[src/rtl/sinh_cosh_h_if.sv]
// Start/angle/result bundle for the hyperbolic CORDIC block.
// The master drives the request (st, z_in); the slave returns results and status.
interface sinh_cosh_h_if #(
    parameter int N = 16
);
    logic         st;
    logic [N-1:0] z_in;
    logic [N-1:0] cosh_out;
    logic [N-1:0] sinh_out;
    logic         busy;
    logic         done;

    modport master (
        output st,
        output z_in,
        input  cosh_out,
        input  sinh_out,
        input  busy,
        input  done
    );

    modport slave (
        input  st,
        input  z_in,
        output cosh_out,
        output sinh_out,
        output busy,
        output done
    );
endinterface

[src/rtl/sinh_cosh_h.sv]
// Iterative hyperbolic CORDIC in rotation mode, Q2.14 fixed point.
// One micro-rotation per clock, 17 rotations (shift 4 and 13 repeated for
// convergence). x starts at 1/K_h, so x/y land directly on cosh/sinh.
module sinh_cosh_h #(
    parameter int N = 16
) (
    input  logic         clk,
    input  logic         rst_n,
    sinh_cosh_h_if.slave bus
);
    typedef enum logic [1:0] {
        IDLE = 2'd0,
        RUN  = 2'd1,
        DONE = 2'd2
    } state_t;

    // 1/K_h in Q2.14 (1.20750), compensates the CORDIC gain up front.
    localparam logic signed [N-1:0] X_INIT   = 16'sh4D48;
    localparam logic signed [N-1:0] Z_MAX    = 16'sh4000;
    localparam logic signed [N-1:0] Z_MIN    = -16'sh4000;
    localparam logic [4:0]          LAST_STP = 5'd16;

    state_t               state_q, state_d;
    logic signed [N-1:0]  x_q, x_d;
    logic signed [N-1:0]  y_q, y_d;
    logic signed [N-1:0]  z_q, z_d;
    logic [4:0]           step_q, step_d;
    logic signed [N-1:0]  cosh_q, cosh_d;
    logic signed [N-1:0]  sinh_q, sinh_d;
    logic                 done_q, done_d;

    logic [3:0]           shift_idx;
    logic signed [N-1:0]  atanh_val;
    logic signed [N-1:0]  x_sh;
    logic signed [N-1:0]  y_sh;
    logic signed [N-1:0]  z_in_s;
    logic signed [N-1:0]  z_sat;
    logic                 d_pos;

    // Map rotation step to shift index: 1,2,3,4,4,5..13,13,14,15.
    always_comb begin
        shift_idx = 4'd0;
        if (step_q <= 5'd3) begin
            shift_idx = 4'(step_q + 5'd1);
        end else if (step_q <= 5'd13) begin
            shift_idx = 4'(step_q);
        end else begin
            shift_idx = 4'(step_q - 5'd1);
        end
    end

    // atanh(2^-i) table in Q2.14.
    always_comb begin
        atanh_val = '0;
        case (shift_idx)
            4'd1:    atanh_val = 16'sh2327;
            4'd2:    atanh_val = 16'sh1058;
            4'd3:    atanh_val = 16'sh080A;
            4'd4:    atanh_val = 16'sh0401;
            4'd5:    atanh_val = 16'sh0200;
            4'd6:    atanh_val = 16'sh0100;
            4'd7:    atanh_val = 16'sh0080;
            4'd8:    atanh_val = 16'sh0040;
            4'd9:    atanh_val = 16'sh0020;
            4'd10:   atanh_val = 16'sh0010;
            4'd11:   atanh_val = 16'sh0008;
            4'd12:   atanh_val = 16'sh0004;
            4'd13:   atanh_val = 16'sh0002;
            4'd14:   atanh_val = 16'sh0001;
            default: atanh_val = 16'sh0000;
        endcase
    end

    assign x_sh   = x_q >>> shift_idx;
    assign y_sh   = y_q >>> shift_idx;
    assign d_pos  = ~z_q[N-1];
    assign z_in_s = bus.z_in;

    // Clamp the incoming angle into the convergent range [-1.0, +1.0].
    always_comb begin
        z_sat = z_in_s;
        if (z_in_s > Z_MAX) begin
            z_sat = Z_MAX;
        end else if (z_in_s < Z_MIN) begin
            z_sat = Z_MIN;
        end
    end

    // Next-state and datapath: load on start, rotate in RUN, publish in DONE.
    always_comb begin
        state_d = state_q;
        x_d     = x_q;
        y_d     = y_q;
        z_d     = z_q;
        step_d  = step_q;
        cosh_d  = cosh_q;
        sinh_d  = sinh_q;
        done_d  = 1'b0;
        case (state_q)
            IDLE: begin
                if (bus.st) begin
                    state_d = RUN;
                    x_d     = X_INIT;
                    y_d     = '0;
                    z_d     = z_sat;
                    step_d  = '0;
                end
            end
            RUN: begin
                if (d_pos) begin
                    x_d = x_q + y_sh;
                    y_d = y_q + x_sh;
                    z_d = z_q - atanh_val;
                end else begin
                    x_d = x_q - y_sh;
                    y_d = y_q - x_sh;
                    z_d = z_q + atanh_val;
                end
                step_d = step_q + 5'd1;
                if (step_q == LAST_STP) begin
                    state_d = DONE;
                end
            end
            DONE: begin
                cosh_d  = x_q;
                sinh_d  = y_q;
                done_d  = 1'b1;
                state_d = IDLE;
            end
            default: state_d = IDLE;
        endcase
    end

    // State and datapath registers; reset aborts any operation in flight.
    always_ff @(posedge clk or negedge rst_n) begin
        if (!rst_n) begin
            state_q <= IDLE;
            x_q     <= '0;
            y_q     <= '0;
            z_q     <= '0;
            step_q  <= '0;
            cosh_q  <= '0;
            sinh_q  <= '0;
            done_q  <= 1'b0;
        end else begin
            state_q <= state_d;
            x_q     <= x_d;
            y_q     <= y_d;
            z_q     <= z_d;
            step_q  <= step_d;
            cosh_q  <= cosh_d;
            sinh_q  <= sinh_d;
            done_q  <= done_d;
        end
    end

    assign bus.cosh_out = cosh_q;
    assign bus.sinh_out = sinh_q;
    assign bus.busy     = (state_q != IDLE);
    assign bus.done     = done_q;
endmodule

[src/flat_wrapper.sv]
// flat-port wrapper written by rule: the top's interface ports become plain ports
module sinh_cosh_h_flat 
#(
    parameter int N = 16
)
  (clk, rst_n, bus_st, bus_z_in, bus_cosh_out, bus_sinh_out, bus_busy, bus_done);
  sinh_cosh_h_if #(.N(N)) bus_i ();
  input  logic clk;
  input  logic rst_n;
  input wire logic [$bits(bus_i.st)-1:0] bus_st;
  input wire logic [$bits(bus_i.z_in)-1:0] bus_z_in;
  output wire logic [$bits(bus_i.cosh_out)-1:0] bus_cosh_out;
  output wire logic [$bits(bus_i.sinh_out)-1:0] bus_sinh_out;
  output wire logic [$bits(bus_i.busy)-1:0] bus_busy;
  output wire logic [$bits(bus_i.done)-1:0] bus_done;
  assign bus_i.st = bus_st;
  assign bus_i.z_in = bus_z_in;
  assign bus_cosh_out = bus_i.cosh_out;
  assign bus_sinh_out = bus_i.sinh_out;
  assign bus_busy = bus_i.busy;
  assign bus_done = bus_i.done;
  sinh_cosh_h #(.N(N)) u_core (.clk(clk), .rst_n(rst_n), .bus(bus_i));
endmodule
[config.mk]
export PLATFORM = asap7
export DESIGN_NAME = sinh_cosh_h_flat
export DESIGN_NICKNAME = d
export VERILOG_FILES = /design/src/rtl/sinh_cosh_h_if.sv /design/src/rtl/sinh_cosh_h.sv /design/src/flat_wrapper.sv
export SDC_FILE = /design/constraint.sdc
export NUM_CORES = 1
export LEC_CHECK = 0
export BUFFER_PORTS_ARGS = -buffer_cell BUFx4_ASAP7_75t_R
export CAP_MARGIN = 15
export CELL_PAD_IN_SITES_DETAIL_PLACEMENT = 1
export CELL_PAD_IN_SITES_GLOBAL_PLACEMENT = 1
export CORE_ASPECT_RATIO = 1.75
export CORE_MARGIN = 0.5
export CORE_UTILIZATION = 50
export CORNER = BC
export CTS_BUF_LIST = BUFx16f_ASAP7_75t_R
export DETAILED_ROUTE_END_ITERATION = 8
export MAX_ROUTING_LAYER = M5
export PLACE_DENSITY_LB_ADDON = 0.1
export SLEW_MARGIN = 0
export SYNTH_ARGS = -nofsm -noshare
export SYNTH_HDL_FRONTEND = slang
export SYNTH_SLANG_ARGS = --single-unit
[constraint.sdc]
# times in ps, capacitances in fF
create_clock -name clk -period 1130 [get_ports clk]
set_input_delay 56.5 -clock clk [delete_from_list [all_inputs] [get_ports clk]]
set_output_delay 56.5 -clock clk [all_outputs]
set_load 1 [all_outputs]
Word level (Yosys, flattened, before mapping)
Memory sizes are Yosys's and may differ from the RTL's.
Index checks and enable logic that the tools add are counted.
{"block": "word_totals", "input_bits": 19, "romBits": 224, "register_bits": 88, "output_inout_bits": 34, "wordCells": 52, "mem_count": 1}
{"name": "(no name shown)", "words": 16, "width": 14, "rd": 1, "rd_clocked_by_memory_dff": 0, "write_ports": 0, "line": "sinh_cosh_h.sv:55", "source": "case (shift_idx)"}
{"block": "classes", "n_addsub": 8, "eq_ne": 5, "shift": 2, "magnitude_cmp": 4, "n_reduce_logical": 5, "mux": 19}
{"op": "16-bit two-way mux", "n": 8}
{"op": "16-bit one-hot mux with 2 select lines", "n": 3}
{"op": "16-bit adder", "n": 3}
{"op": "16-bit subtractor", "n": 3}
{"op": "16-bit by 4-bit >>> shifter with 16-bit output", "n": 2}
{"op": "16-bit greater-than comparator (second input constant)", "n": 1}
{"op": "16-bit by 15-bit < comparator with 1-bit output (second input constant)", "n": 1}
{"op": "5-bit one-hot mux with 2 select lines", "n": 1}
{"op": "4-bit two-way mux", "n": 2}
{"op": "5-bit by 1-bit adder with 5-bit output (second input constant)", "n": 1}
{"op": "5-bit == test (second input constant)", "n": 1}
{"op": "5-bit by 2-bit less-or-equal comparator with 1-bit output (second input constant)", "n": 1}
{"op": "5-bit by 4-bit less-or-equal comparator with 1-bit output (second input constant)", "n": 1}
{"op": "5-bit two-way mux", "n": 1}
{"op": "2-bit two-way mux", "n": 2}
{"op": "2-bit one-hot mux with 2 select lines", "n": 1}
{"op": "2-bit AND reduction", "n": 2}
{"op": "2-bit nonzero test", "n": 2}
{"op": "4-bit by 1-bit subtractor with 4-bit output (second input constant)", "n": 1}
{"op": "2-bit by 1-bit == test with 1-bit output (second input constant)", "n": 1}
{"op": "2-bit == test (second input constant)", "n": 1}
{"op": "2-bit zero test", "n": 1}
{"op": "2-bit by 1-bit != test with 1-bit output (second input constant)", "n": 1}
{"op": "2-bit != test (second input constant)", "n": 1}
{"op": "1-bit two-way mux", "n": 1}

Depth between registers and ports, before layout
Gate-level depths: netlist (run 1).
{"block": "logic_depth", "ltp_word": 7, "mapped_depth": 26, "depth_no_buf": 23}

Worst setup path before layout (run 1)
OpenSTA, ideal clock, no wires.
{"block": "synth_timing", "kind": "register -> register", "startpoint": "register u_core.step_q[2]", "endpoint": "register u_core.x_q[15]", "stages_incl_launch_ff": 24, "synth_period_minus_slack_ps": 583.9, "path_buffers": 2, "t_arrival_ps": 578.1, "slack_ps": 546.1, "setup_time_ps": 5.7, "required_time_ps": 1124.3, "path_cell_list": "DFFASRHQNx1 -> BUFx6f -> OR4x1 -> AND2x2 -> BUFx3 -> AND3x1 -> OA21x2 -> OR5x1 -> AO21x1 -> XNOR2x2 -> FAx1 -> INVx1 -> FAx1 -> OA221x2 -> AO31x2 -> OR4x1 -> MAJx2 -> MAJx2 -> MAJx2 -> OR4x1 -> AO31x2 -> AND3x1 -> OA211x2 -> AO221x1"}
{"block": "synth_via", "elab_chain_cells": 7, "word_cells_on_any_way": 11, "classes_between": "add/sub: 4; order compare: 2; shift: 1; mux: 4"}
{"element": "start: declaration", "line": "sinh_cosh_h.sv:27", "source": "logic [4:0] step_q, step_d;"}
{"element": "start signal: assignment", "line": "sinh_cosh_h.sv:150", "source": "step_q <= step_d;"}
{"element": "4-bit by 1-bit subtractor with 4-bit output or 5-bit by 4-bit less-or-equal comparator with 1-bit output (tied branches)", "line": "sinh_cosh_h.sv:48, sinh_cosh_h.sv:45"}
{"element": "4-bit two-way mux", "line": "sinh_cosh_h.sv:45", "source": "end else if (step_q <= 5'd13) begin"}
{"element": "4-bit two-way mux (*)", "line": "sinh_cosh_h.sv:43", "source": "if (step_q <= 5'd3) begin"}
{"element": "16-bit by 4-bit >>> shifter with 16-bit output (*)", "line": "sinh_cosh_h.sv:75", "source": "assign y_sh = y_q >>> shift_idx;"}
{"element": "16-bit adder or 16-bit subtractor (tied branches)", "line": "sinh_cosh_h.sv:111, sinh_cosh_h.sv:115"}
{"element": "16-bit two-way mux (*)", "line": "sinh_cosh_h.sv:110", "source": "if (d_pos) begin"}
{"element": "16-bit one-hot mux with 2 select lines (*)", "line": "sinh_cosh_h.sv:99", "source": "case (state_q)"}
{"element": "end signal: assignment", "line": "sinh_cosh_h.sv:138", "source": "x_q <= '0;"}
{"element": "end signal: assignment", "line": "sinh_cosh_h.sv:147", "source": "x_q <= x_d;"}
{"element": "end: declaration", "line": "sinh_cosh_h.sv:24", "source": "logic signed [N-1:0] x_q, x_d;"}
Mark *: on every way between the ends. The rest lies on a longest branch, timed or not.
A chain may end at the register's enable or synchronous reset.

Final worst setup path (run 1)
{"block": "layout_timing", "startpoint": "register u_core.step_q[0]", "endpoint": "register u_core.x_q[15]"}
The elaborated chain is that of the path after synthesis.

==> impl_metrics.json, run 1 <==
{
  "outcome": "completed",
  "layout_common_cells": "INVx1 (109), AO21x1 (106), OA21x2 (97)",
  "fin_skew_ps": 6.372,
  "first_iter_violations": 273,
  "yosys.area.top_type": "DFFASRHQNx1",
  "syn_area_um2": 156.1,
  "fin_cells": 1477,
  "final_common_cell": "INVx1",
  "worstMarginPinSlew_ps": 250.2,
  "syn_avg_cell_area_um2": 0.1250,
  "synthTopCellsByArea": "DFFASRHQNx1 (21%), OA21x2 (6.3%), XNOR2x2 (6.2%), AO21x1 (5.9%), AND3x1 (4.6%)",
  "relSlewSlack_pct": 21.81,
  "crit_required_ps": 1164,
  "cts_hold_buf": 0,
  "critPathBufInv": 2,
  "setup_viol": 0,
  "cts_sinks": 88,
  "seq_area_frac_synth_pct": 21.37,
  "cts_setup_buffers": 0,
  "path_cells": "INVx1, AOI221x1, AND2x2, OA21x2, OR5x1, AO21x1, XNOR2x2, FAx1, INVx1, FAx1, OA221x2, AO31x2, OR4x1, MAJx2, MAJx2, MAJx2, OR4x1, AO31x2, AND3x1, OA211x2, AO221x1",
  "cp_slowest_stage_delay_ps": 118,
  "htree_levels": 3,
  "cts_tree": "done",
  "synth_ff_type": "DFFASRHQNx1",
  "area_delta_synth_final_pct": 6.481,
  "cts_buffer_depth": 2,
  "fin_ws_ps": 332.3,
  "max-cap-violations": 0,
  "cp-start-kind": "flip-flop",
  "grt_pass1_wl_mm": 6.315,
  "vias_per_cell": 8.453,
  "postRouteWirelength_mm": 4.228,
  "route.detailed.drc": 0,
  "dieArea_um2": 350.0,
  "synth_comb_area_leader": "compound AO/OA/AOI/OAI gates",
  "crit_path_max_fanout": 22,
  "fin_crit_sh_pct": 70.59,
  "placementRows": 86,
  "insertion_delay_ps": 44,
  "ys_seq_elements": 88,
  "numCtsBuffers": 9,
  "antenna_cells": 0,
  "nNetsFinal": 1327,
  "clk_pin_slew_worst_paths_ps": 14,
  "ant_nets": 0,
  "portBuffers": 52,
  "synthCells": 1249,
  "holdCritPathClass": "input pin to asynchronous set/reset pin",
  "grt_overflow": 0,
  "die_w_um": 14.36,
  "grt_pass1_vias": 11560,
  "gr-usage-all-layers_pct": 18.96,
  "dp_slack_ps": 346.1,
  "ios": 53,
  "dp_hpwl_mm": 3.118,
  "critPathKind": "flip-flop to flip-flop",
  "slew_viol_final": 0,
  "min_period_ps": 797.7,
  "setup.worst_path.end_class": "flip-flop",
  "wl_per_cell_um": 2.863,
  "synthSimpleGateAreaFrac_pct": 24.00,
  "fmax_mhz": 1254,
  "cp_common_cell": "MAJx2",
  "vias": 12490,
  "cts_resized": 0,
  "synth_fa_ha_area_share_pct": 3.231,
  "synth_async_sr_flop_share_pct": 100.0,
  "finalSetupTns_ps": 0,
  "synthDistinctLibCells": 56,
  "synth-xor-area-share_pct": 8.880,
  "rsz0062_at_grt": "no",
  "critPathTopFamily": "compound AO/OA/AOI/OAI gates",
  "start_util_pct": 50.62,
  "drive_gt1_share_pct": 34.48,
  "coreArea_um2": 308.5,
  "firstDrtPassIters": 4,
  "gp_congestion": 0.6783,
  "synth_compound_area_share_pct": 33.68,
  "slowest_stage": "AOI221x1",
  "worstPathArrival_ps": 831,
  "dpl.cell_count": 1461,
  "synth_top_area_share_pct": 21.37,
  "fillers": 2252,
  "root_buffer": "BUFx16f",
  "hold_viol": 0,
  "ys_warn_count": 1,
  "chipHeight_um": 24.38,
  "grt_max_degree": 89
}
==> cell families (layout without fill, tap and decap cells) <==
kind of cell	after synthesis	in the layout
buffers and inverters	215	184
other	1	88
flip-flops	88	88
XOR/XNOR	86	86
adder cells (fa/ha/maj)	34	34
AND/OR/NAND/NOR	395	395
AO/OA/AOI/OAI	430	430
==> cells in the mapped netlist (8+ instances only) <==
master and number:
AND2x2 56, AND3x1 82, AND4x1 18, AO21x1 106, AO221x1 34, AO31x2 16, AO32x1 19, AOI211x1 10
AOI21x1 25, AOI221x1 11, BUFx2 80, BUFx6f 15, DFFASRHQNx1 88, FAx1 8, INVx1 109, MAJx2 26
NAND2x1 59, NOR2x1 36, NOR3x1 11, OA211x2 35, OA21x2 97, OA31x2 10, OAI21x1 28, OAI22x1 9
OR2x2 23, OR3x1 61, OR4x1 23, XNOR2x2 60, XOR2x2 21
==> state kept, by name, indices dropped and copies added, names as in the netlist <==
name and count:
u_core.state_q 2, u_core.bus.sinh_out 16, u_core.bus.done 1, u_core.x_q 16
u_core.step_q 5, u_core.z_q 16, u_core.y_q 16, u_core.bus.cosh_out 16
==> stage by stage <==
step	util, %	area [µm²]	hold WS (ps)
floorplan	-	159.9	38.09
global placement	52.47	161.8	39.28
detailed placement	52.47	161.8	39.97
CTS	53.90	166.3	34.32
global route	53.90	166.3	33.84
finish	53.90	166.3	29.90
==> cell type report <==
type | count | area [µm²] | share of cell area (%)
Sequential cell | 88 | 33.36 | 20.06
Clock buffer | 9 | 2.887 | 1.736
Tie cell | 88 | 3.849 | 2.315
Inverter | 111 | 4.899 | 2.947
Clock inverter | 7 | 1.531 | 0.9208
Tap cell | 172 | 5.016 | 3.017
Timing Repair Buffer | 57 | 5.745 | 3.455
Multi-Input combinational cell | 945 | 109.0 | 65.54
==> layer usage <==
metal | GRT usage [%] | vias up | routed length (µm)
M2 | 27.30 | 7268 | 1358
M6 | - | 0 | 0
M3 | 35.78 | 604 | 2457
M7 | - | - | 0
M5 | 4.551 | 0 | 188
M4 | 1.929 | 98 | 223
M1 | - | 4515 | -
==> worst paths after layout <==
kind	slack (ps)	endpoint	depth (start not counted)	from
max	332	u_core.x_q[15]	21	u_core.step_q[0]
max reg2reg	332	u_core.x_q[15]	21	u_core.step_q[0]
min in group clk	35	u_core.z_q[13]	3	bus_z_in[13]
min reg2reg	40	u_core.bus.cosh_out[3]	1	u_core.bus.cosh_out[3]
min	30	u_core.z_q[12]	1	rst_n
max in group asynchronous	1022	u_core.x_q[9]	1	rst_n
Power of run 1 is left out: the tool's default activity adds up to more than one toggle a clock period on the data nets, which glitch-free logic cannot reach.
==> inputs of run 2 (changes only) <==
- CORE_UTILIZATION: 50 -> 46
- clock period: 1130 -> 730 ps (I/O delays scaled with it)
==> run 2 against run 1 <==
- die area is 8.2% higher
- critical endpoint unchanged
- non-clock buffer count is 18 higher
- register-to-register slack worse by 300 ps
- sequential share of layout area is 0.13 points lower
- highest routed layer unchanged
- clock-buffer cell count stayed put
==> impl_metrics.json, run 2 (synthesis results as in run 1) <==
{
  "reg2reg_slack_ps": 32,
  "multiInputGateArea_um2": 109.0,
  "worstReg2RegEnd": "u_core.x_q[15]",
  "vias_per_cell": 8.195,
  "min_period_ps": 697.5,
  "cts_hold_buf": 0,
  "relSlewSlack_pct": 34.10,
  "cts_setup_buffers": 0,
  "wl_per_cell_um": 2.887,
  "die_w_um": 14.93,
  "max-cap-violations": 0,
  "startpoint": "u_core.step_q[2]",
  "clk_pin_slew_worst_paths_ps": 11,
  "fin_skew_ps": 6.002,
  "area_delta_synth_final_pct": 7.153,
  "cts_tree": "done",
  "cp-start-kind": "flip-flop",
  "antenna_cells": 0,
  "holdCritPathClass": "input pin to asynchronous set/reset pin",
  "root_buffer": "BUFx16f",
  "fin_crit_sh_pct": 95.55,
  "first_iter_violations": 313,
  "insertion_delay_ps": 43,
  "crit_end": "u_core.x_q[15]",
  "fmax_mhz": 1434,
  "dp_hpwl_mm": 3.324,
  "final_common_cell": "INVx1",
  "whs_ps": 5.837,
  "grt_overflow": 0,
  "placementRows": 90,
  "dieArea_um2": 378.7,
  "ant_nets": 0,
  "postRouteWirelength_mm": 4.339,
  "rsz0062_at_grt": "no",
  "nNetsFinal": 1345,
  "grt_pass1_vias": 11620,
  "worstPathArrival_ps": 731,
  "wl_m2_mm": 1.414,
  "gr-usage-all-layers_pct": 18.02,
  "reg2reg_depth": 23,
  "worstMarginPinSlew_ps": 210.9,
  "drive_gt1_share_pct": 35.37,
  "layout_common_cells": "INVx1 (109), AO21x1 (106), OA21x2 (97)",
  "critPathKind": "flip-flop to flip-flop",
  "wl_m3_mm": 2.568,
  "vias": 12320,
  "grt_max_degree": 48,
  "wl_m4_um": 219,
  "ios": 53,
  "setup.worst_path.end_class": "flip-flop",
  "grt_pass1_wl_mm": 6.525,
  "fin_cells": 1503,
  "fillers": 2362,
  "firstDrtPassIters": 4,
  "timing.rr.start": "u_core.step_q[2]",
  "cts_resized": 0,
  "start_util_pct": 46.30,
  "coreArea_um2": 337.2,
  "gp_congestion": 0.6966,
  "dpl.cell_count": 1487,
  "ff_latch_area_um2": 33.36,
  "cts_sinks": 88,
  "chipHeight_um": 25.37,
  "htree_levels": 3,
  "numCtsBuffers": 9,
  "finalSetupTns_ps": 0,
  "crit_path_max_fanout": 25,
  "cts_buffer_depth": 2,
  "route.detailed.drc": 0,
  "hold_viol": 0,
  "outcome": "completed",
  "crit_required_ps": 764,
  "setup_viol": 0,
  "portBuffers": 52,
  "slew_viol_final": 0
}
==> run 2: changes by cell type in the layout (fill, tap and decap cells not counted) <==
cell / change
BUFx3: +18
INVx2: +2
INVx5: +2
CKINVDCx5p33: -1
CKINVDCx6p67: -1
CKINVDCx8: -1
INVx4: -1
==> run 2: cell type report <==
cell class / instances / area share, %
timing repair buffer: 75 / 4.375
tap: 180 / 3.137
clock inverter: 7 / 0.4619
clock buffer: 9 / 1.725
multi-input combinational: 945 / 65.13
inverter: 111 / 2.928
tie: 88 / 2.301
sequential: 88 / 19.94
==> run 2: how the worst min path moves through the flow <==
stage	from	cells after the start	slack, ps	end
CTS	rst_n	1	3	u_core.bus.cosh_out[2]
detailed placement	u_core.bus.cosh_out[3]	1	40	u_core.bus.cosh_out[3]
floorplan	rst_n	0	20	u_core.bus.cosh_out[0]
finish	rst_n	1	6	u_core.bus.cosh_out[2]
global route	rst_n	1	6	u_core.bus.cosh_out[5]
global placement	u_core.bus.cosh_out[3]	1	41	u_core.bus.cosh_out[3]
==> run 2: stage by stage <==
stage | setup WS [ps] | instance area [µm²] | util [%]
5_1_grt | 18.65 | 167.3 | 49.61
3_5_place_dp | 47.14 | 163.6 | 48.53
4_1_cts | 45.81 | 167.3 | 49.61
3_3_place_gp | 54.64 | 163.6 | 48.53
2_1_floorplan | 146.1 | 159.9 | -
6_report | 32.46 | 167.3 | 49.61
==> run 2: worst max-delay path: stages (launching register included) <==
cell         delay (ps)
DFFASRHQNx1          65
BUFx3                32
NAND2x1              23
AO31x2               43
NAND2x2              29
AND2x2               29
OA211x2              29
OR5x1                38
AO21x1               21
XNOR2x2              23
FAx1                 23
INVx1                19
FAx1                 33
OA221x2              40
AO31x2               15
OR4x1                28
MAJx2                23
MAJx2                21
MAJx2                23
OR4x1                33
AO31x2               19
AND3x1               16
OA211x2              22
AO221x1              22
==> run 2: layer usage <==
| layer | up-vias | GRT usage, % | part of all wire, % |
|---|---|---|---|
| M4 | 74 | 1.817 | 5.0 |
| M7 | - | - | 0 |
| M5 | 0 | 3.577 | 3.1 |
| M1 | 4552 | - | - |
| M2 | 7130 | 26.04 | 33 |
| M3 | 561 | 34.47 | 59 |
| M6 | 0 | - | 0 |
Power of run 2 is left out for the same reason.
